The PDK used here is IHP SG13G2 with a modified .lib file: the timing, capacitance and power values were changed, while the .lef, .gds and wire RC files are unchanged. All results below are for the modified .lib, and differ from what the original PDK gives.

[src/rtl/coefficient_calculator_cu_if.sv]
`default_nettype none
// ============================================================================
// Module   : coefficient_calculator_cu_if
// Purpose  : Start/done handshake, sample-memory read port and datapath load
//            strobes between the regression control unit and its datapath.
// Revision : 1.0 - initial release
// ============================================================================
interface coefficient_calculator_cu_if #(
    parameter int ADDR_W = 8
);
    logic              start;
    logic              busy;
    logic              done;
    logic              mem_rd;
    logic [ADDR_W-1:0] mem_addr;
    logic              dp_clr;
    logic              ldx;
    logic              ldy;
    logic              ldx_sum;
    logic              ldy_sum;
    logic              select1;
    logic              ldx_mean;
    logic              ldy_mean;
    logic              ldssxx;
    logic              ldssxy;
    logic              ldb1;
    logic              ldb0;
    logic              pass;

    modport master (
        input  start,
        output busy, done, mem_rd, mem_addr, dp_clr, ldx, ldy, ldx_sum, ldy_sum,
               select1, ldx_mean, ldy_mean, ldssxx, ldssxy, ldb1, ldb0, pass
    );

    modport slave (
        output start,
        input  busy, done, mem_rd, mem_addr, dp_clr, ldx, ldy, ldx_sum, ldy_sum,
               select1, ldx_mean, ldy_mean, ldssxx, ldssxy, ldb1, ldb0, pass
    );
endinterface
`default_nettype wire

[src/rtl/coefficient_calculator_cu.sv]
`default_nettype none
// ============================================================================
// Module   : coefficient_calculator_cu
// Purpose  : Two-pass sequencer for the linear-regression coefficient datapath
//            (sums/means, then SSxx/SSxy, then b1 and b0).
// Revision : 1.0 - initial release
// ============================================================================
module coefficient_calculator_cu #(
    parameter int N_SAMPLES = 150,
    parameter int ADDR_W    = 8
) (
    input  wire logic                    clk,
    input  wire logic                    rst,
    coefficient_calculator_cu_if.master  bus
);

    typedef enum logic [3:0] {
        S_IDLE   = 4'd0,
        S_CLR    = 4'd1,
        S_P1_RD  = 4'd2,
        S_P1_LD  = 4'd3,
        S_P1_ACC = 4'd4,
        S_MEAN_X = 4'd5,
        S_MEAN_Y = 4'd6,
        S_P2_RD  = 4'd7,
        S_P2_LD  = 4'd8,
        S_P2_ACC = 4'd9,
        S_B1     = 4'd10,
        S_B0     = 4'd11,
        S_DONE   = 4'd12
    } state_t;

    localparam logic [ADDR_W-1:0] c_LAST_IDX = ADDR_W'(N_SAMPLES - 1);

    state_t            state_q, state_d;
    logic [ADDR_W-1:0] cnt_q, cnt_d;
    logic              pass_q, pass_d;

    logic busy_q, done_q, mem_rd_q, dp_clr_q, ldx_q, ldy_q, ldx_sum_q, ldy_sum_q;
    logic select1_q, ldx_mean_q, ldy_mean_q, ldssxx_q, ldssxy_q, ldb1_q, ldb0_q;
    logic busy_d, done_d, mem_rd_d, dp_clr_d, ldx_d, ldy_d, ldx_sum_d, ldy_sum_d;
    logic select1_d, ldx_mean_d, ldy_mean_d, ldssxx_d, ldssxy_d, ldb1_d, ldb0_d;

    always_comb begin
        state_d = state_q;
        cnt_d   = cnt_q;
        pass_d  = pass_q;
        unique case (state_q)
            S_IDLE:   if (bus.start) state_d = S_CLR;
            S_CLR:    begin cnt_d = '0; pass_d = 1'b0; state_d = S_P1_RD; end
            S_P1_RD:  state_d = S_P1_LD;
            S_P1_LD:  state_d = S_P1_ACC;
            S_P1_ACC: begin
                if (cnt_q == c_LAST_IDX) begin
                    state_d = S_MEAN_X;
                end else begin
                    cnt_d   = cnt_q + ADDR_W'(1);
                    state_d = S_P1_RD;
                end
            end
            S_MEAN_X: state_d = S_MEAN_Y;
            S_MEAN_Y: begin cnt_d = '0; pass_d = 1'b1; state_d = S_P2_RD; end
            S_P2_RD:  state_d = S_P2_LD;
            S_P2_LD:  state_d = S_P2_ACC;
            S_P2_ACC: begin
                if (cnt_q == c_LAST_IDX) begin
                    state_d = S_B1;
                end else begin
                    cnt_d   = cnt_q + ADDR_W'(1);
                    state_d = S_P2_RD;
                end
            end
            S_B1:     state_d = S_B0;
            S_B0:     state_d = S_DONE;
            S_DONE:   state_d = S_IDLE;
            default:  state_d = S_IDLE;
        endcase
    end

    // Strobes are decoded from the next state so the registered copies are
    // exactly the Moore outputs of the state being entered.
    always_comb begin
        busy_d     = (state_d != S_IDLE);
        done_d     = (state_d == S_DONE);
        mem_rd_d   = (state_d == S_P1_RD)  || (state_d == S_P2_RD);
        dp_clr_d   = (state_d == S_CLR);
        ldx_d      = (state_d == S_P1_LD)  || (state_d == S_P2_LD);
        ldy_d      = ldx_d;
        ldx_sum_d  = (state_d == S_P1_ACC);
        ldy_sum_d  = ldx_sum_d;
        select1_d  = (state_d == S_MEAN_Y);
        ldx_mean_d = (state_d == S_MEAN_X);
        ldy_mean_d = (state_d == S_MEAN_Y);
        ldssxx_d   = (state_d == S_P2_ACC);
        ldssxy_d   = ldssxx_d;
        ldb1_d     = (state_d == S_B1);
        ldb0_d     = (state_d == S_B0);
    end

    always_ff @(posedge clk) begin
        if (rst) begin
            state_q    <= S_IDLE;
            cnt_q      <= '0;
            pass_q     <= 1'b0;
            busy_q     <= 1'b0;
            done_q     <= 1'b0;
            mem_rd_q   <= 1'b0;
            dp_clr_q   <= 1'b0;
            ldx_q      <= 1'b0;
            ldy_q      <= 1'b0;
            ldx_sum_q  <= 1'b0;
            ldy_sum_q  <= 1'b0;
            select1_q  <= 1'b0;
            ldx_mean_q <= 1'b0;
            ldy_mean_q <= 1'b0;
            ldssxx_q   <= 1'b0;
            ldssxy_q   <= 1'b0;
            ldb1_q     <= 1'b0;
            ldb0_q     <= 1'b0;
        end else begin
            state_q    <= state_d;
            cnt_q      <= cnt_d;
            pass_q     <= pass_d;
            busy_q     <= busy_d;
            done_q     <= done_d;
            mem_rd_q   <= mem_rd_d;
            dp_clr_q   <= dp_clr_d;
            ldx_q      <= ldx_d;
            ldy_q      <= ldy_d;
            ldx_sum_q  <= ldx_sum_d;
            ldy_sum_q  <= ldy_sum_d;
            select1_q  <= select1_d;
            ldx_mean_q <= ldx_mean_d;
            ldy_mean_q <= ldy_mean_d;
            ldssxx_q   <= ldssxx_d;
            ldssxy_q   <= ldssxy_d;
            ldb1_q     <= ldb1_d;
            ldb0_q     <= ldb0_d;
        end
    end

    assign bus.busy     = busy_q;
    assign bus.done     = done_q;
    assign bus.mem_rd   = mem_rd_q;
    assign bus.mem_addr = cnt_q;
    assign bus.dp_clr   = dp_clr_q;
    assign bus.ldx      = ldx_q;
    assign bus.ldy      = ldy_q;
    assign bus.ldx_sum  = ldx_sum_q;
    assign bus.ldy_sum  = ldy_sum_q;
    assign bus.select1  = select1_q;
    assign bus.ldx_mean = ldx_mean_q;
    assign bus.ldy_mean = ldy_mean_q;
    assign bus.ldssxx   = ldssxx_q;
    assign bus.ldssxy   = ldssxy_q;
    assign bus.ldb1     = ldb1_q;
    assign bus.ldb0     = ldb0_q;
    assign bus.pass     = pass_q;

endmodule
`default_nettype wire

[src/flat_wrapper.sv]
// flat-port wrapper written by rule: the top's interface ports become plain ports
module coefficient_calculator_cu_flat 
#(
    parameter int N_SAMPLES = 150,
    parameter int ADDR_W    = 8
)
  (clk, rst, bus_start, bus_busy, bus_done, bus_mem_rd, bus_mem_addr, bus_dp_clr, bus_ldx, bus_ldy, bus_ldx_sum, bus_ldy_sum, bus_select1, bus_ldx_mean, bus_ldy_mean, bus_ldssxx, bus_ldssxy, bus_ldb1, bus_ldb0, bus_pass);
  coefficient_calculator_cu_if #(.ADDR_W(ADDR_W)) bus_i ();
  input  wire logic clk;
  input  wire logic rst;
  input wire logic [$bits(bus_i.start)-1:0] bus_start;
  output wire logic [$bits(bus_i.busy)-1:0] bus_busy;
  output wire logic [$bits(bus_i.done)-1:0] bus_done;
  output wire logic [$bits(bus_i.mem_rd)-1:0] bus_mem_rd;
  output wire logic [$bits(bus_i.mem_addr)-1:0] bus_mem_addr;
  output wire logic [$bits(bus_i.dp_clr)-1:0] bus_dp_clr;
  output wire logic [$bits(bus_i.ldx)-1:0] bus_ldx;
  output wire logic [$bits(bus_i.ldy)-1:0] bus_ldy;
  output wire logic [$bits(bus_i.ldx_sum)-1:0] bus_ldx_sum;
  output wire logic [$bits(bus_i.ldy_sum)-1:0] bus_ldy_sum;
  output wire logic [$bits(bus_i.select1)-1:0] bus_select1;
  output wire logic [$bits(bus_i.ldx_mean)-1:0] bus_ldx_mean;
  output wire logic [$bits(bus_i.ldy_mean)-1:0] bus_ldy_mean;
  output wire logic [$bits(bus_i.ldssxx)-1:0] bus_ldssxx;
  output wire logic [$bits(bus_i.ldssxy)-1:0] bus_ldssxy;
  output wire logic [$bits(bus_i.ldb1)-1:0] bus_ldb1;
  output wire logic [$bits(bus_i.ldb0)-1:0] bus_ldb0;
  output wire logic [$bits(bus_i.pass)-1:0] bus_pass;
  assign bus_i.start = bus_start;
  assign bus_busy = bus_i.busy;
  assign bus_done = bus_i.done;
  assign bus_mem_rd = bus_i.mem_rd;
  assign bus_mem_addr = bus_i.mem_addr;
  assign bus_dp_clr = bus_i.dp_clr;
  assign bus_ldx = bus_i.ldx;
  assign bus_ldy = bus_i.ldy;
  assign bus_ldx_sum = bus_i.ldx_sum;
  assign bus_ldy_sum = bus_i.ldy_sum;
  assign bus_select1 = bus_i.select1;
  assign bus_ldx_mean = bus_i.ldx_mean;
  assign bus_ldy_mean = bus_i.ldy_mean;
  assign bus_ldssxx = bus_i.ldssxx;
  assign bus_ldssxy = bus_i.ldssxy;
  assign bus_ldb1 = bus_i.ldb1;
  assign bus_ldb0 = bus_i.ldb0;
  assign bus_pass = bus_i.pass;
  coefficient_calculator_cu #(.N_SAMPLES(N_SAMPLES), .ADDR_W(ADDR_W)) u_core (.clk(clk), .rst(rst), .bus(bus_i));
endmodule
[config.mk]
export PLATFORM = ihp-sg13g2
export DESIGN_NAME = coefficient_calculator_cu_flat
export DESIGN_NICKNAME = d
export VERILOG_FILES = /design/src/rtl/coefficient_calculator_cu_if.sv /design/src/rtl/coefficient_calculator_cu.sv /design/src/flat_wrapper.sv
export SDC_FILE = /design/constraint.sdc
export NUM_CORES = 1
export LEC_CHECK = 0
export ABC_CLOCK_PERIOD_IN_PS = 1700
export BUFFER_PORTS_ARGS = -buffer_cell sg13g2_buf_2
export CORE_UTILIZATION = 50
export CTS_BUF_LIST = sg13g2_buf_4 sg13g2_buf_8
export CTS_CLUSTER_SIZE = 5
export DETAILED_ROUTE_END_ITERATION = 10
export LIB_FILES = /design/modified/sg13g2_stdcell_typ_1p20V_25C.lib
export PLACE_DENSITY_LB_ADDON = 0.08
export SLEW_MARGIN = 30
export SYNTH_ARGS = -nofsm -noshare
export SYNTH_HDL_FRONTEND = slang
export SYNTH_SLANG_ARGS = --single-unit
[constraint.sdc]
create_clock -name clk -period 1.7 [get_ports clk]
set_clock_uncertainty 0.2 [all_clocks]
set_input_delay 0.255 -clock clk [delete_from_list [all_inputs] [get_ports clk]]
set_output_delay 0.255 -clock clk [all_outputs]
set_load 0.02 [all_outputs]
[ihp-sg13g2_excerpts/config.mk]
# From ihp-sg13g2/config.mk (excerpt)
# A value set with ?= is a default, which the design's own settings replace.
export DONT_USE_CELLS += \
sg13g2_lgcp_1 \
sg13g2_sighold \
sg13g2_slgcp_1 \
sg13g2_dfrbp_2
export CORE_MARGIN ?= 17.5
export PLACE_DENSITY ?= 0.65
export MIN_ROUTING_LAYER    ?= Metal2
export MAX_ROUTING_LAYER    ?= Metal5
[ihp-sg13g2_excerpts/tech.lef]
# From ihp-sg13g2/lef/sg13g2_tech.lef (excerpt)
LAYER Metal2
  TYPE ROUTING ;
  DIRECTION VERTICAL ;
  PITCH 0.48 ;
  WIDTH 0.20 ;
END Metal2
LAYER Metal3
  TYPE ROUTING ;
  DIRECTION HORIZONTAL ;
  PITCH 0.42 ;
  WIDTH 0.20 ;
END Metal3
LAYER Metal4
  TYPE ROUTING ;
  DIRECTION VERTICAL ;
  PITCH 0.48 ;
  WIDTH 0.20 ;
END Metal4
LAYER Metal5
  TYPE ROUTING ;
  DIRECTION HORIZONTAL ;
  PITCH 0.42 ;
  WIDTH 0.20 ;
END Metal5
# From ihp-sg13g2/lef/sg13g2_stdcell.lef (excerpt)
SITE CoreSite
  CLASS CORE ;
  SIZE 0.48 BY 3.78 ;
END CoreSite
[ihp-sg13g2_excerpts/setRC.tcl]
# From ihp-sg13g2/setRC.tcl (excerpt)
# kohm/um and pF/um, for estimates until the routed wires are extracted.
set_layer_rc -layer Metal2 -resistance 2.53519E-03 -capacitance 1.69121E-04
set_layer_rc -layer Metal3 -resistance 1.54329E-03 -capacitance 1.82832E-04
set_layer_rc -layer Metal4 -resistance 6.31424E-04 -capacitance 1.66454E-04
set_layer_rc -layer Metal5 -resistance 6.84051E-04 -capacitance 8.57431E-05
set_wire_rc -signal -resistance 2.07259E-03 -capacitance 1.73072E-04
set_wire_rc -clock -resistance 2.48603E-03 -capacitance 1.44812E-04
[ihp-sg13g2_excerpts/modified/cells.lib]
/* modified .lib (not the original values) */
/* An excerpt, not the whole library; the values are the modified ones that the flow read. Cells:
   for some kinds of gate, the type with the most instances after synthesis (run 1). Some cells of
   the worst setup path after synthesis (run 1) are included. Delay tables are given for some arcs
   of that path, cut to the rows and columns near its slews and loads. Of an arc's conditions, only
   those that set its delay on the path are kept. The other tables are samples, cut to their first
   index points. Other cells, attributes and tables are omitted. */
/* /design/modified/sg13g2_stdcell_typ_1p20V_25C.lib (modified) */
library (sg13g2_stdcell_typ_1p20V_25C) {
  delay_model : table_lookup;
  capacitive_load_unit (1,pf);
  leakage_power_unit : "1pW";
  time_unit : "1ns";
  voltage_unit : "1V";
  nom_voltage : 1.2;
  power_lut_template (POWER_7x7ds1) {
    variable_1 : input_transition_time;
    variable_2 : total_output_net_capacitance;
  }
  lu_table_template (TIMING_DELAY_7x7ds1) {
    variable_1 : input_net_transition;
    variable_2 : total_output_net_capacitance;
  }
  power_lut_template (passive_POWER_7x1ds1) {
    variable_1 : input_transition_time;
  }
  cell (sg13g2_a21oi_1) {
    area : 9.072;
    cell_leakage_power : 207.203;
    pin (Y) {
      direction : "output";
      function : "!((A1*A2)+B1)";
      max_capacitance : 0.3;
      internal_power () {
        related_pin : "B1";
        rise_power (POWER_7x7ds1) {
          index_1 ("0.0186, 0.0966");
          index_2 ("0.001, 0.0234, 0.039");
          values ( \
            "0.00145515, 0.00174549, 0.00171871", \
            "0.00141658, 0.00158401, 0.00161517" \
          );
        }
      }
    }
    pin (A1) {
      direction : "input";
      capacitance : 0.00232072;
      rise_capacitance : 0.00229916;
      fall_capacitance : 0.00234228;
    }
    pin (A2) {
      direction : "input";
      capacitance : 0.00234811;
      rise_capacitance : 0.00238378;
      fall_capacitance : 0.00231243;
    }
    pin (B1) {
      direction : "input";
      capacitance : 0.00221628;
      rise_capacitance : 0.00227058;
      fall_capacitance : 0.002162;
    }
  }
  cell (sg13g2_a221oi_1) {
    area : 14.5152;
    pin (Y) {
      direction : "output";
      function : "!((A1*A2)+(B1*B2)+C1)";
      max_capacitance : 0.3;
      timing () {
        related_pin : "B2";
        timing_sense : negative_unate;
        timing_type : combinational;
        when : "(A1 * !A2 * B1 * !C1)";
        cell_rise (TIMING_DELAY_7x7ds1) {
          index_1 ("0.0186, 0.0966, 0.174");
          index_2 ("0.001, 0.0234");
          values ( \
            "0.0740618, 0.211761", \
            "0.0940242, 0.232937", \
            "0.108667, 0.251395" \
          );
        }
      }
    }
    pin (A1) {
      direction : "input";
      capacitance : 0.00228424;
      rise_capacitance : 0.00226476;
      fall_capacitance : 0.00230372;
    }
    pin (A2) {
      direction : "input";
      capacitance : 0.0023119;
      rise_capacitance : 0.00234909;
      fall_capacitance : 0.00227473;
    }
    pin (B1) {
      direction : "input";
      capacitance : 0.00225189;
      rise_capacitance : 0.00224548;
      fall_capacitance : 0.00225829;
    }
    pin (B2) {
      direction : "input";
      capacitance : 0.00232585;
      rise_capacitance : 0.00237564;
      fall_capacitance : 0.00227607;
    }
    pin (C1) {
      direction : "input";
      capacitance : 0.00219904;
      rise_capacitance : 0.00225869;
      fall_capacitance : 0.00213939;
    }
  }
  cell (sg13g2_and2_2) {
    area : 10.8864;
    pin (X) {
      direction : "output";
      function : "(A*B)";
      max_capacitance : 0.6;
      timing () {
        related_pin : "B";
        timing_sense : positive_unate;
        timing_type : combinational;
        cell_rise (TIMING_DELAY_7x7ds1) {
          index_1 ("0.0966, 0.174, 0.3294, 0.6408");
          index_2 ("0.001, 0.0468");
          values ( \
            "0.136784, 0.226322", \
            "0.164853, 0.256392", \
            "0.207055, 0.302801", \
            "0.268483, 0.372843" \
          );
        }
      }
    }
    pin (A) {
      direction : "input";
      capacitance : 0.00172628;
      rise_capacitance : 0.001729;
      fall_capacitance : 0.00172355;
    }
    pin (B) {
      direction : "input";
      capacitance : 0.00173619;
      rise_capacitance : 0.00177576;
      fall_capacitance : 0.00169662;
    }
  }
  cell (sg13g2_and4_1) {
    area : 14.5152;
    cell_leakage_power : 319.009;
    pin (X) {
      direction : "output";
      function : "(A*B*C*D)";
      max_capacitance : 0.3;
    }
    pin (A) {
      direction : "input";
      capacitance : 0.00161144;
      rise_capacitance : 0.00160235;
      fall_capacitance : 0.00162054;
    }
    pin (B) {
      direction : "input";
      capacitance : 0.00169714;
      rise_capacitance : 0.00172058;
      fall_capacitance : 0.00167369;
    }
    pin (C) {
      direction : "input";
      capacitance : 0.00169401;
      rise_capacitance : 0.00172378;
      fall_capacitance : 0.00166424;
    }
    pin (D) {
      direction : "input";
      capacitance : 0.00169942;
      rise_capacitance : 0.00173561;
      fall_capacitance : 0.00166323;
    }
  }
  cell (sg13g2_buf_1) {
    area : 7.2576;
    cell_leakage_power : 124.658;
    pin (X) {
      direction : "output";
      function : "A";
      max_capacitance : 0.3;
    }
    pin (A) {
      direction : "input";
      capacitance : 0.00217285;
      rise_capacitance : 0.00220102;
      fall_capacitance : 0.00214469;
    }
  }
  cell (sg13g2_buf_4) {
    area : 14.5152;
    pin (X) {
      direction : "output";
      function : "A";
      max_capacitance : 1.2;
      timing () {
        related_pin : "A";
        timing_sense : positive_unate;
        timing_type : combinational;
        cell_fall (TIMING_DELAY_7x7ds1) {
          index_1 ("0.0186, 0.0966, 0.174");
          index_2 ("0.001, 0.0936, 0.156");
          values ( \
            "0.0487068, 0.0987839, 0.126406", \
            "0.0778792, 0.128743, 0.156488", \
            "0.0971295, 0.14962, 0.17734" \
          );
        }
      }
    }
    pin (A) {
      direction : "input";
      capacitance : 0.00355406;
      rise_capacitance : 0.00370483;
      fall_capacitance : 0.00340331;
    }
  }
  cell (sg13g2_dfrbpq_1) {
    area : 48.9888;
    cell_leakage_power : 893.403;
    pin (Q) {
      direction : "output";
      function : "IQ";
      max_capacitance : 0.3;
      timing () {
        related_pin : "CLK";
        timing_sense : non_unate;
        timing_type : rising_edge;
        cell_rise (TIMING_DELAY_7x7ds1) {
          index_1 ("0.0186, 0.0966, 0.174");
          index_2 ("0.0234, 0.039, 0.0648");
          values ( \
            "0.285807, 0.341685, 0.434397", \
            "0.335016, 0.391043, 0.483293", \
            "0.367973, 0.423986, 0.516222" \
          );
        }
      }
    }
    pin (CLK) {
      direction : "input";
      capacitance : 0.00202187;
      rise_capacitance : 0.00216763;
      fall_capacitance : 0.00185181;
      internal_power () {
        rise_power (passive_POWER_7x1ds1) {
          index_1 ("0.0186, 0.0966, 0.174");
          values ( \
            "0.00784323, 0.00756895, 0.0075877" \
          );
        }
      }
    }
    pin (D) {
      direction : "input";
      capacitance : 0.00103632;
      rise_capacitance : 0.00102896;
      fall_capacitance : 0.0010437;
    }
    pin (RESET_B) {
      direction : "input";
      capacitance : 0.00371326;
      rise_capacitance : 0.00372051;
      fall_capacitance : 0.00370722;
    }
    ff (IQ,IQN) {
      clear : "RESET_B'";
      clocked_on : "CLK";
      next_state : "D";
    }
  }
  cell (sg13g2_inv_1) {
    area : 5.4432;
    cell_leakage_power : 64.2633;
    pin (Y) {
      direction : "output";
      function : "!(A)";
      max_capacitance : 0.3;
      timing () {
        related_pin : "A";
        timing_sense : negative_unate;
        timing_type : combinational;
        cell_rise (TIMING_DELAY_7x7ds1) {
          index_1 ("0.0186, 0.0966");
          index_2 ("0.001, 0.0234");
          values ( \
            "0.0234438, 0.0967825", \
            "0.0454101, 0.145212" \
          );
        }
      }
    }
    pin (A) {
      direction : "input";
      capacitance : 0.00212191;
      rise_capacitance : 0.00216021;
      fall_capacitance : 0.00208363;
    }
  }
  cell (sg13g2_mux2_1) {
    area : 18.144;
    cell_leakage_power : 367.045;
    pin (X) {
      direction : "output";
      function : "(!S*A0)+(S*A1)";
      max_capacitance : 0.3;
      timing () {
        related_pin : "A0";
        timing_sense : positive_unate;
        timing_type : combinational;
        cell_rise (TIMING_DELAY_7x7ds1) {
          index_1 ("0.0186, 0.0966");
          index_2 ("0.001, 0.0234, 0.039");
          values ( \
            "0.0754296, 0.142855, 0.185236", \
            "0.109336, 0.177079, 0.219553" \
          );
        }
      }
    }
    pin (A0) {
      direction : "input";
      capacitance : 0.00216883;
      rise_capacitance : 0.00220195;
      fall_capacitance : 0.0021357;
    }
    pin (A1) {
      direction : "input";
      capacitance : 0.00225;
      rise_capacitance : 0.00228298;
      fall_capacitance : 0.00221701;
    }
    pin (S) {
      direction : "input";
      capacitance : 0.00393924;
      rise_capacitance : 0.00397534;
      fall_capacitance : 0.00390314;
    }
  }
  cell (sg13g2_nand2_1) {
    area : 7.2576;
    cell_leakage_power : 155.179;
    pin (Y) {
      direction : "output";
      function : "!(A*B)";
      max_capacitance : 0.3;
      internal_power () {
        related_pin : "B";
        rise_power (POWER_7x7ds1) {
          index_1 ("0.0186, 0.0966, 0.174");
          index_2 ("0.001, 0.0234");
          values ( \
            "0.00182224, 0.00196007", \
            "0.00167973, 0.0018329", \
            "0.00178841, 0.00177529" \
          );
        }
      }
    }
    pin (A) {
      direction : "input";
      capacitance : 0.00256848;
      rise_capacitance : 0.0026056;
      fall_capacitance : 0.00253136;
    }
    pin (B) {
      direction : "input";
      capacitance : 0.00265053;
      rise_capacitance : 0.00275547;
      fall_capacitance : 0.00254558;
    }
  }
  cell (sg13g2_nand4_1) {
    area : 10.8864;
    pin (Y) {
      direction : "output";
      function : "!(A*B*C*D)";
      max_capacitance : 0.3;
      timing () {
        related_pin : "C";
        timing_sense : negative_unate;
        timing_type : combinational;
        cell_fall (TIMING_DELAY_7x7ds1) {
          index_1 ("0.0186, 0.0966");
          index_2 ("0.001, 0.0234, 0.039");
          values ( \
            "0.0981952, 0.318821, 0.47073", \
            "0.130002, 0.356006, 0.508432" \
          );
        }
      }
    }
    pin (A) {
      direction : "input";
      capacitance : 0.00255522;
      rise_capacitance : 0.0025832;
      fall_capacitance : 0.00252723;
    }
    pin (B) {
      direction : "input";
      capacitance : 0.0026792;
      rise_capacitance : 0.00276521;
      fall_capacitance : 0.00259318;
    }
    pin (C) {
      direction : "input";
      capacitance : 0.00269587;
      rise_capacitance : 0.00279319;
      fall_capacitance : 0.00259855;
    }
    pin (D) {
      direction : "input";
      capacitance : 0.00266941;
      rise_capacitance : 0.00277793;
      fall_capacitance : 0.0025609;
    }
  }
  cell (sg13g2_nor2_1) {
    area : 7.2576;
    cell_leakage_power : 86.2404;
    pin (Y) {
      direction : "output";
      function : "!(A+B)";
      max_capacitance : 0.3;
      timing () {
        related_pin : "A";
        timing_sense : negative_unate;
        timing_type : combinational;
        cell_rise (TIMING_DELAY_7x7ds1) {
          index_1 ("0.0186, 0.0966, 0.174");
          index_2 ("0.001, 0.0234");
          values ( \
            "0.0310414, 0.127959", \
            "0.0485518, 0.15099", \
            "0.0580663, 0.171085" \
          );
        }
      }
    }
    pin (A) {
      direction : "input";
      capacitance : 0.00237173;
      rise_capacitance : 0.0023495;
      fall_capacitance : 0.00239396;
    }
    pin (B) {
      direction : "input";
      capacitance : 0.00227687;
      rise_capacitance : 0.00233436;
      fall_capacitance : 0.00221937;
    }
  }
  cell (sg13g2_o21ai_1) {
    area : 9.072;
    cell_leakage_power : 183.628;
    pin (Y) {
      direction : "output";
      function : "!((A1+A2)*B1)";
      max_capacitance : 0.3;
      timing () {
        related_pin : "A2";
        timing_sense : negative_unate;
        timing_type : combinational;
        cell_rise (TIMING_DELAY_7x7ds1) {
          index_1 ("0.0186, 0.0966");
          index_2 ("0.001, 0.0234");
          values ( \
            "0.0403538, 0.149291", \
            "0.0606492, 0.173874" \
          );
        }
      }
    }
    pin (A1) {
      direction : "input";
      capacitance : 0.00225894;
      rise_capacitance : 0.002321;
      fall_capacitance : 0.00219688;
    }
    pin (A2) {
      direction : "input";
      capacitance : 0.0022382;
      rise_capacitance : 0.00236345;
      fall_capacitance : 0.00211295;
    }
    pin (B1) {
      direction : "input";
      capacitance : 0.00215045;
      rise_capacitance : 0.00221075;
      fall_capacitance : 0.00209016;
    }
  }
  cell (sg13g2_tiehi) {
    area : 7.2576;
    cell_leakage_power : 119.616;
    pin (L_HI) {
      direction : "output";
      function : "1";
    }
  }
  cell (sg13g2_xnor2_1) {
    area : 14.5152;
    cell_leakage_power : 259.04;
    pin (Y) {
      direction : "output";
      function : "!(A^B)";
      max_capacitance : 0.3;
      timing () {
        related_pin : "A";
        timing_sense : non_unate;
        timing_type : combinational;
        cell_rise (TIMING_DELAY_7x7ds1) {
          index_1 ("0.0186, 0.0966, 0.174");
          index_2 ("0.001, 0.0234, 0.039");
          values ( \
            "0.0375333, 0.128626, 0.190679", \
            "0.0565371, 0.150822, 0.213127", \
            "0.0683426, 0.169993, 0.232836" \
          );
        }
      }
    }
    pin (A) {
      direction : "input";
      capacitance : 0.00494718;
      rise_capacitance : 0.00497638;
      fall_capacitance : 0.00491797;
    }
    pin (B) {
      direction : "input";
      capacitance : 0.00447771;
      rise_capacitance : 0.00449646;
      fall_capacitance : 0.00445897;
    }
  }
}
# results with the modified .lib
=== The excerpt's cells in the synthesized netlist (run 1) ===
{| class="wikitable"
|+ Cells by type
! cell !! count !! area of all instances (um2)
|-
| dfrbpq_1 || 24 || 1175.7
|-
| nand2_1 || 16 || 116.1
|-
| a21oi_1 || 12 || 108.9
|-
| nor2_1 || 12 || 87.1
|-
| o21ai_1 || 9 || 81.6
|-
| buf_1 || 7 || 50.8
|-
| inv_1 || 7 || 38.1
|-
| mux2_1 || 3 || 54.4
|-
| a221oi_1 || 3 || 43.5
|-
| and4_1 || 2 || 29.0
|-
| buf_4 || 2 || 29.0
|-
| xnor2_1 || 2 || 29.0
|-
| nand4_1 || 2 || 21.8
|-
| and2_2 || 1 || 10.9
|-
| tiehi || 1 || 7.3
|-
| other types (11) || 33 || 326.5
|-
| all cells || 136 || 2209.8
|}

=== Slew, load and delay along the worst setup path after synthesis (run 1) ===
Ideal clock, no wire load.

* Kind: reg-to-reg
* Launch clock arrival: 0.0000 ns

{| class="wikitable"
|+ Arc by arc
! cell !! pins !! edge in and out !! input transition (ns) !! fanout !! load capacitance (pF) !! cell delay (ns) !! arrival at the output (ns)
|-
| dfrbpq_1 || CLK -> Q || rise -> rise || 0.0000 || 7 || 0.0364 || 0.3207 || 0.3207
|-
| and2_2 || B -> X || rise -> rise || 0.2003 || 4 || 0.0100 || 0.1902 || 0.5109
|-
| nand4_1 || C -> Y || rise -> fall || 0.0497 || 1 || 0.0034 || 0.1348 || 0.6456
|-
| buf_4 || A -> X || fall -> fall || 0.1004 || 10 || 0.0252 || 0.0921 || 0.7378
|-
| o21ai_1 || A2 -> Y || fall -> rise || 0.0284 || 3 || 0.0100 || 0.0872 || 0.8249
|-
| nand2_2 || B -> Y || rise -> fall || 0.0931 || 3 || 0.0068 || 0.0875 || 0.9124
|-
| a221oi_1 || B2 -> Y || fall -> rise || 0.0567 || 1 || 0.0010 || 0.0840 || 0.9964
|}

* Data arrival time: 0.9964 ns
* Data required time: 1.3346 ns
* Path slack: 0.3382 ns

# results with the modified .lib
==> results of run 1 <==
per-layer routing:
| metal | track usage, % | vias up |
|---|---|---|
| Metal2 | 13.29 | 474 |
| Metal5 | 0 | - |
| Metal1 | - | 569 |
| Metal3 | 9.050 | 8 |
| Metal4 | 0 | 0 |
state kept, by name (all words and copies together) (netlist names):
| signal | count |
|---|---|
| u_core.bus.mem_addr | 8 |
| u_core.bus.done | 1 |
| u_core.bus.ldx_sum | 1 |
| u_core.bus.pass | 1 |
| u_core.bus.mem_rd | 1 |
| u_core.bus.select1 | 1 |
| u_core.bus.ldb1 | 1 |
| u_core.bus.ldb0 | 1 |
| u_core.bus.ldx_mean | 1 |
| u_core.state_q | 4 |
| u_core.bus.busy | 1 |
| u_core.bus.ldssxx | 1 |
| u_core.bus.ldx | 1 |
| u_core.bus.dp_clr | 1 |
cells in the final DEF, fill, tap and decap left out, drive strengths merged:
| cell | n |
|---|---|
| buf | 40 |
| dfrbpq | 24 |
| tiehi | 24 |
| nand2 | 17 |
| nor2 | 13 |
| a21oi | 12 |
| o21ai | 9 |
| inv | 7 |
| nor3 | 7 |
| nor2b | 6 |
| nor4 | 4 |
| nand3 | 4 |
| nand2b | 3 |
| mux2 | 3 |
| a22oi | 3 |
| a221oi | 3 |
| and4 | 2 |
| xnor2 | 2 |
| nand4 | 2 |
| nand3b | 2 |
| and2 | 1 |
| a21o | 1 |
power by group through the flow:
stage               sequential (uW)  combinational [uW]  clock [uW]
floorplan                       583                65.1           0
global placement                579                96.5           0
detailed placement              580                97.5           0
CTS                             575                97.6         163
global route                    576                 116         183
finish                          575                98.8         155
synthesized netlist by cell type:
| library cell | number | share of area (%) |
|---|---|---|
| nor2_1 | 12 | 3.9 |
| nor3_1 | 7 | 2.9 |
| and2_2 | 1 | 0.49 |
| nor4_1 | 4 | 2.0 |
| buf_4 | 2 | 1.3 |
| nand3_1 | 4 | 1.6 |
| nor2b_1 | 6 | 2.5 |
| nand3b_1 | 2 | 1.1 |
| a21o_1 | 1 | 0.57 |
| a221oi_1 | 3 | 2.0 |
| buf_2 | 1 | 0.41 |
| nand2b_1 | 3 | 1.2 |
| a21oi_1 | 12 | 4.9 |
| a22oi_1 | 3 | 1.5 |
| dfrbpq_1 | 24 | 53 |
| tiehi | 1 | 0.33 |
| o21ai_1 | 9 | 3.7 |
| buf_1 | 7 | 2.3 |
| nand2_1 | 16 | 5.3 |
| nor2_2 | 1 | 0.49 |
| and4_1 | 2 | 1.3 |
| xnor2_1 | 2 | 1.3 |
| mux2_1 | 3 | 2.5 |
| nand4_1 | 2 | 0.99 |
| inv_1 | 7 | 1.7 |
| nand2_2 | 1 | 0.49 |
through the flow:
step	utilization, %	hold WS, ns	area (um2)	instances
6_report	62.99	0.03534	2662	189
3_3_place_gp	61.27	0.1207	2589	184
2_1_floorplan	-	0.1163	2377	159
4_1_cts	62.99	0.03060	2662	189
5_1_grt	62.99	0.02761	2662	189
3_5_place_dp	61.27	0.1308	2589	184
worst reg2reg max path: stages, from the launching register on:
cell and delay, ns:
dfrbpq_1 0.30, and2_2 0.18, nand4_1 0.25, o21ai_1 0.17, nand2_2 0.12, a221oi_1 0.10
cell families after synthesis:
group                  synth area share, %
other                               0.3284
AND/OR/NAND/NOR                      24.30
buffers and inverters                5.747
AO/OA/AOI/OAI                        12.64
XOR/XNOR                             1.314
multiplexers                         2.463
flip-flops                           53.20
area by class of cell:
cell class | instances | area [um2] | area share, %
clock buffer | 5 | 72.58 | 2.727
timing repair buffer | 35 | 301.2 | 11.32
sequential | 24 | 1176 | 44.17
inverter | 7 | 38.10 | 1.431
tie | 24 | 174.2 | 6.544
multi-input combinational | 94 | 899.9 | 33.81
final timing paths:
kind | startpoint | to | slack (ns) | cells after the start
hold reg to reg | u_core.bus.pass$_SDFFE_PP0P_ | u_core.bus.pass$_SDFFE_PP0P_ | 0.14 | 2
setup / recovery | u_core.bus.mem_addr[0]$_SDFFE_PP0P_ | u_core.bus.mem_addr[3]$_SDFFE_PP0P_ | 0.23 | 5
setup reg to reg | u_core.bus.mem_addr[0]$_SDFFE_PP0P_ | u_core.bus.mem_addr[3]$_SDFFE_PP0P_ | 0.23 | 5
hold / removal | rst | u_core.bus.ldx_sum$_SDFF_PP0_ | 0.04 | 2
==> results.toml, run 1 <==
[clocking]
hold_buffers = 0
post_cts_resized = 0
h-tree-depth = 2
cts_tree = "done"
clk_pin_slew_ns = 0.03
numClockSinks = 24
cts-root-buf = "buf_4"
cts_setup_buffers = 0
clk_latency_ns = 0.14
cts_buffers = 5
cts_buffer_depth = 2

[status]
status = "finished, final reports clean"

[global_route]
gr-usage-all-layers_pct = 5.448
grt_pass1_vias = 1126
grt_max_degree = 9
grt_pass1_wl_um = 6357
antenna_found_initial = 0
gr-total-overflow = 0

[floorplanning]
n_tap_cell = 0
start_util_pct = 52.30
rows = 17
die_h_um = 101.5
dieArea_um2 = 10300
die_x_um = 101.5
core-area_um2 = 4226
io_pins = 27

[synthesis]
seq_area_frac_synth_pct = 53.20
syn_inst = 136
synth_seq_cells = 24
ys_types = 26
avgSynthCellArea_um2 = 16.25
yosys_warnings = 1
syn_area_um2 = 2210

[pwr]
clockPowerShare_pct = 18.7
p_leak_uw = 0.2035
ir_drop_mv = 2.262
seqPwrFrac_pct = 69.4
power.density_nw_per_um2 = 311.4
switchingPower_uw = 180.0
p_int_uw = 648.7
switching_share_pct = 21.71
finalPower_uw = 828.9
comb_power_share_pct = 11.9

[placed_design]
portBuffers = 26
preCtsSetupSlack_ns = 0.2580
routabilityCongestion = 0.4871
hpwl_um = 2879

[route]
wl_metal2_um = 1837
ant_nets = 0
vias_per_cell = 5.561
wl_metal3_um = 1777
wl_per_cell_um = 19.30
route.metal4.wl_um = 33
wirelength_um = 3648
drc = 0
dr.max_layer_used = "Metal4"
vias = 1051
drt-initial-drc-count = 80
dr.pass1.iters = 4

[worst_hold_path]
hold_class = "in2reg"

[worst_setup_path]
cp_cell_sequence = "and2_2 > nand4_1 > o21ai_1 > nand2_2 > a221oi_1"
cp-end-kind = "flip-flop"
crit_type = "reg2reg"
cp_num_buf_inv = 0
cp.required_ns = 1.47
critical-path-top-delay-family = "simple AND/OR/NAND/NOR gates"
cp_max_fo = 7
cp.arrival_ns = 1.24
worst_setup_path_start_kind = "flip-flop"
slowest_stage = "dfrbpq_1"
critical_path.max_stage_delay_ns = 0.30

[timing]
rsz0062_at_grt = "no"
slew_headroom_pct = 90.28
setup_viol = 0
setup_tns_ns = 0
fin_crit_sh_pct = 86.50
slew_viol_final = 0
finalWorstSetupSlack_ns = 0.2296
finalHoldViolations = 0
drv_fanout = 0
min_period_ns = 1.470
worst_pin_slew_ns = 0.2438
clock.fmax_ghz = 0.6801

[cells_and_area]
num-fill-cells = 233
nets = 194
drive_gt1_share_pct = 17.99
area_growth_pct = 20.44
num_antenna_cells = 0

[run]
drv_cap = 0
Power figures use the tool's default switching activity.
==> run 2, diff against run 1 <==
Settings changed: CORE_UTILIZATION 50 to 34.
# results with the modified .lib
==> results.toml, run 2 (same netlist as run 1, synthesis figures left out) <==
[floorplanning]
dieArea_um2 = 13370
start_util_pct = 36.47
die_x_um = 115.6
rows = 20
core-area_um2 = 6060
io_pins = 27
die_h_um = 115.6
n_tap_cell = 0

[worst_setup_path]
slowest_stage = "dfrbpq_1"
cp-end-kind = "flip-flop"
crit_type = "reg2reg"
worst_setup_path_start_kind = "flip-flop"
cp.arrival_ns = 1.21
critical_path.max_stage_delay_ns = 0.26
cp.required_ns = 1.49
cp_cell_sequence = "and2_2 > nand4_1 > buf_1 > nand3b_1 > mux2_1 > nor2_1"
cp_max_fo = 8

[pwr]
power.density_nw_per_um2 = 311.8
ir_drop_mv = 2.386
p_leak_uw = 0.4344

[timing]
setup_viol = 0
worst_pin_slew_ns = 0.1814
slew_headroom_pct = 92.76
slew_viol_final = 0
setup_tns_ns = 0
hold_ws_ns = 0.04728
min_period_ns = 1.423
finalHoldViolations = 0
fin_crit_sh_pct = 83.68
rsz0062_at_grt = "no"
drv_fanout = 0
clock.fmax_ghz = 0.7029

[global_route]
gr-usage-all-layers_pct = 4.339
antenna_found_initial = 0
grt_pass1_wl_um = 6487
grt_max_degree = 9
grt_pass1_vias = 1043
gr-total-overflow = 0

[clocking]
cts_buffer_depth = 2
clk_pin_slew_ns = 0.03
cts_setup_buffers = 0
cts_buffers = 5
post_cts_resized = 0
clk_latency_ns = 0.14
h-tree-depth = 2
cts_tree = "done"
hold_buffers = 0
cts-root-buf = "buf_4"
numClockSinks = 24

[route]
vias = 1010
dr.pass1.iters = 5
drc = 0
drt-initial-drc-count = 49
wl_per_cell_um = 20.99
wirelength_um = 4010
wl_metal3_um = 1864
ant_nets = 0
route.metal4.wl_um = 22
wl_metal2_um = 2123
dr.max_layer_used = "Metal4"
vias_per_cell = 5.288

[cells_and_area]
num-fill-cells = 387
drive_gt1_share_pct = 17.80
fin_area_um2 = 2676
fin_cells = 191
layout_commonest_cell = "buf_2"
largest_reg_flops = 8
area_growth_pct = 21.10
num_antenna_cells = 0
nets = 196
layout_common_cells = "26 x buf_2, 24 x dfrbpq_1, 24 x tiehi"

[run]
drv_cap = 0

[placed_design]
placed_area_um2 = 2604
dpl.cell_count = 186
routabilityCongestion = 0.4893
portBuffers = 26
hpwl_um = 3094

[worst_hold_path]
hold_class = "in2reg"

[status]
status = "finished, final reports clean"
==> run 2: changes by cell type in the layout (fill, tap and decap cells not counted) <==
| cell | previous run | this run |
|---|---|---|
| buf_1 | 9 | 11 |
==> run 2: metrics by stage <==
stage | setup slack, ns | total power [uW] | utilization [%]
finish | 0.2774 | 834.4 | 44.16
global route | 0.2037 | 886.7 | 44.16
CTS | 0.2814 | 845.8 | 44.16
detailed placement | 0.3056 | 680.3 | 42.96
global placement | 0.3054 | 679.9 | 42.96
floorplan | 0.3382 | 648.4 | -
==> run 2: final timing paths <==
path / from / endpoint / slack [ns] / cells past startpoint
worst min-delay path: rst / u_core.bus.dp_clr$_SDFF_PP0_ / 0.05 / 2
worst min register to register: u_core.bus.pass$_SDFFE_PP0P_ / u_core.bus.pass$_SDFFE_PP0P_ / 0.14 / 2
worst max-delay path: u_core.bus.mem_addr[2]$_SDFFE_PP0P_ / u_core.bus.mem_addr[1]$_SDFFE_PP0P_ / 0.28 / 6
worst max register to register: u_core.bus.mem_addr[2]$_SDFFE_PP0P_ / u_core.bus.mem_addr[1]$_SDFFE_PP0P_ / 0.28 / 6
==> run 2: where the power goes <==
part           internal (uW)  switching (uW)  total [uW]
clock network           55.2             104         159
logic                   29.4            72.3         102
registers                564            9.10         573
total                    649             185         834
==> run 2: routing by layer <==
layer / vias up / GRT usage [%]
Metal1: 574 / -
Metal2: 429 / 10.47
Metal3: 7 / 7.281
Metal4: 0 / 0
Metal5: - / 0
==> run 2: critical path: cells and delay by family, from the launching register on <==
family | cells | cell delay, ns
buffers and inverters | 1 | 0.15
AND/OR/NAND/NOR | 4 | 0.51
flip-flops | 1 | 0.26
multiplexers | 1 | 0.16
==> run 2: area by class of cell <==
type	instances	area, um2	share of cell area (%)
clock buffers	5	72.58	2.712
flip-flops and latches	24	1176	43.93
tie cells	24	174.2	6.508
multi-input cells	94	899.9	33.63
inverters	7	38.10	1.424
repair buffers	37	315.7	11.80
==> run 3, diff against run 2 <==
Settings changed: ABC_CLOCK_PERIOD_IN_PS 1700 to 1150.
Clock period 1.7 ns to 1.15 ns, I/O delays scaled along.
# results with the modified .lib
==> results.toml, run 3 (same netlist as run 1, synthesis figures left out) <==
[status]
status = "finished with violations"
violations = "setup timing"

[cells_and_area]
largest_reg_flops = 8
area_growth_pct = 37.27
num_antenna_cells = 0
drive_gt1_share_pct = 23.79
nets = 229
layout_common_cells = "40 x buf_1, 28 x buf_2, 24 x tiehi"
layout_commonest_cell = "buf_1"

[floorplanning]
io_pins = 27
start_util_pct = 36.47
n_tap_cell = 0
core-area_um2 = 6060
rows = 20
die_h_um = 115.6
die_x_um = 115.6
dieArea_um2 = 13370

[route]
wirelength_um = 4338
vias = 1143
wl_per_cell_um = 19.11
drc = 0
dr.pass1.iters = 4
ant_nets = 0
vias_per_cell = 5.035
drt-initial-drc-count = 58

[timing]
min_period_ns = 1.218
rsz0062_at_grt = "yes"
finalWorstSetupSlack_ns = -0.06754
hold_ws_ns = 0.05049
worst_pin_slew_ns = 0.1299
clock.fmax_ghz = 0.8213
fin_crit_sh_pct = 105.9
slew_headroom_pct = 94.82
finalHoldViolations = 0
setup_viol = 12
slew_viol_final = 0
drv_fanout = 0

[worst_setup_path]
critical-path-top-delay-family = "simple AND/OR/NAND/NOR gates"
cpMostUsedCell = "buf_1"
cp_cell_sequence = "buf_1 > and4_2 > nand2_2 > buf_1 > nor3_1 > o21ai_1 > a21oi_1"
cp.arrival_ns = 1.01
worst_setup_path_start_kind = "flip-flop"
crit_type = "reg2reg"
critical_path.max_stage_delay_ns = 0.24
cp-end-kind = "flip-flop"
cp.required_ns = 0.94
slowest_stage = "dfrbpq_2"
cp_num_buf_inv = 2
crit_cells = 7
cp_max_fo = 6
reg2reg_depth = 7

[clocking]
h-tree-depth = 2
numClockSinks = 24
clk_pin_slew_ns = 0.03
clk_latency_ns = 0.14
cts-root-buf = "buf_4"
cts_tree = "done"
cts_buffers = 5
cts_buffer_depth = 2

[pwr]
finalPower_uw = 1272
power.density_nw_per_um2 = 419.3
ir_drop_mv = 1.739
p_leak_uw = 0.3888

[worst_hold_path]
holdPathStages = 4
hold_class = "in2reg"

[global_route]
gr-usage-all-layers_pct = 4.737
antenna_found_initial = 0
gr-total-overflow = 0
grt_pass1_wl_um = 7171
grt_pass1_vias = 1205
grt_max_degree = 9

[placed_design]
hpwl_um = 3435
routabilityCongestion = 0.4976
portBuffers = 26

[run]
drv_cap = 0
run 3: changes by cell type in the layout (fill, tap and decap cells not counted), moves of 3 or more:
cell	before	now
buf_1	11	40
dfrbpq_1	24	20
dfrbpq_2	0	4
a21oi_1	12	9
a21oi_2	0	3
inv_1	7	10
run 3: layer usage:
| layer | GRT usage, % | wire length [um] | vias to the layer above |
|---|---|---|---|
| Metal2 | 11.80 | 2327 | 485 |
| Metal4 | 0 | 52 | 0 |
| Metal1 | - | - | 647 |
| Metal5 | 0 | 0 | - |
| Metal3 | 7.672 | 1957 | 11 |
run 3: path summary, 6_finish.rpt:
path | from | to | slack [ns]
max | u_core.bus.mem_addr[0]$_SDFFE_PP0P_ | u_core.bus.mem_addr[5]$_SDFFE_PP0P_ | -0.07
min | rst | u_core.bus.mem_addr[5]$_SDFFE_PP0P_ | 0.05
max reg2reg | u_core.bus.mem_addr[0]$_SDFFE_PP0P_ | u_core.bus.mem_addr[5]$_SDFFE_PP0P_ | -0.07
min reg2reg | u_core.bus.pass$_SDFFE_PP0P_ | u_core.bus.pass$_SDFFE_PP0P_ | 0.14
run 3: power breakdown:
group          switching [uW]  internal [uW]
registers                9.74            835
logic                     122           56.1
clock network             162           86.6
run 3: area by class of cell:
cell class,count,area (um2)
Inverter,7,38.10
Multi-Input combinational cell,94,965.3
Sequential cell,24,1183
Tie cell,24,174.2
Fill cell,371,3026
Clock inverter,3,16.33
Timing Repair Buffer,70,584.2
Clock buffer,5,72.58
run 3: repair_timing:
item                       in CTS  in global routing
setup endpoints to repair      11                 14
pin swaps                       5                  5
setup buffers                   2                  3
hold buffers                    1                  0
resized for setup               3                 13
hold endpoints to repair        1                  0
run 3: stage by stage:
stage	instance area, um2	setup TNS [ns]	instances	setup WS (ns)	util [%]
final	3034	-0.4455	227	-0.06754	50.06
after CTS	2963	-0.6109	225	-0.07321	48.89
after floorplan	2399	-0.4526	159	-0.1022	-
after detailed placement	2829	-0.5283	214	-0.08111	46.68
after global placement	2829	-0.3952	214	-0.08187	46.68
after global routing	3034	-1.321	227	-0.1498	50.06
run 3: tightest hold or removal path: stages:
cell,delay (ns)
buf_2,0.05
inv_1,0.08
o21ai_1,0.04
a21oi_1,0.02
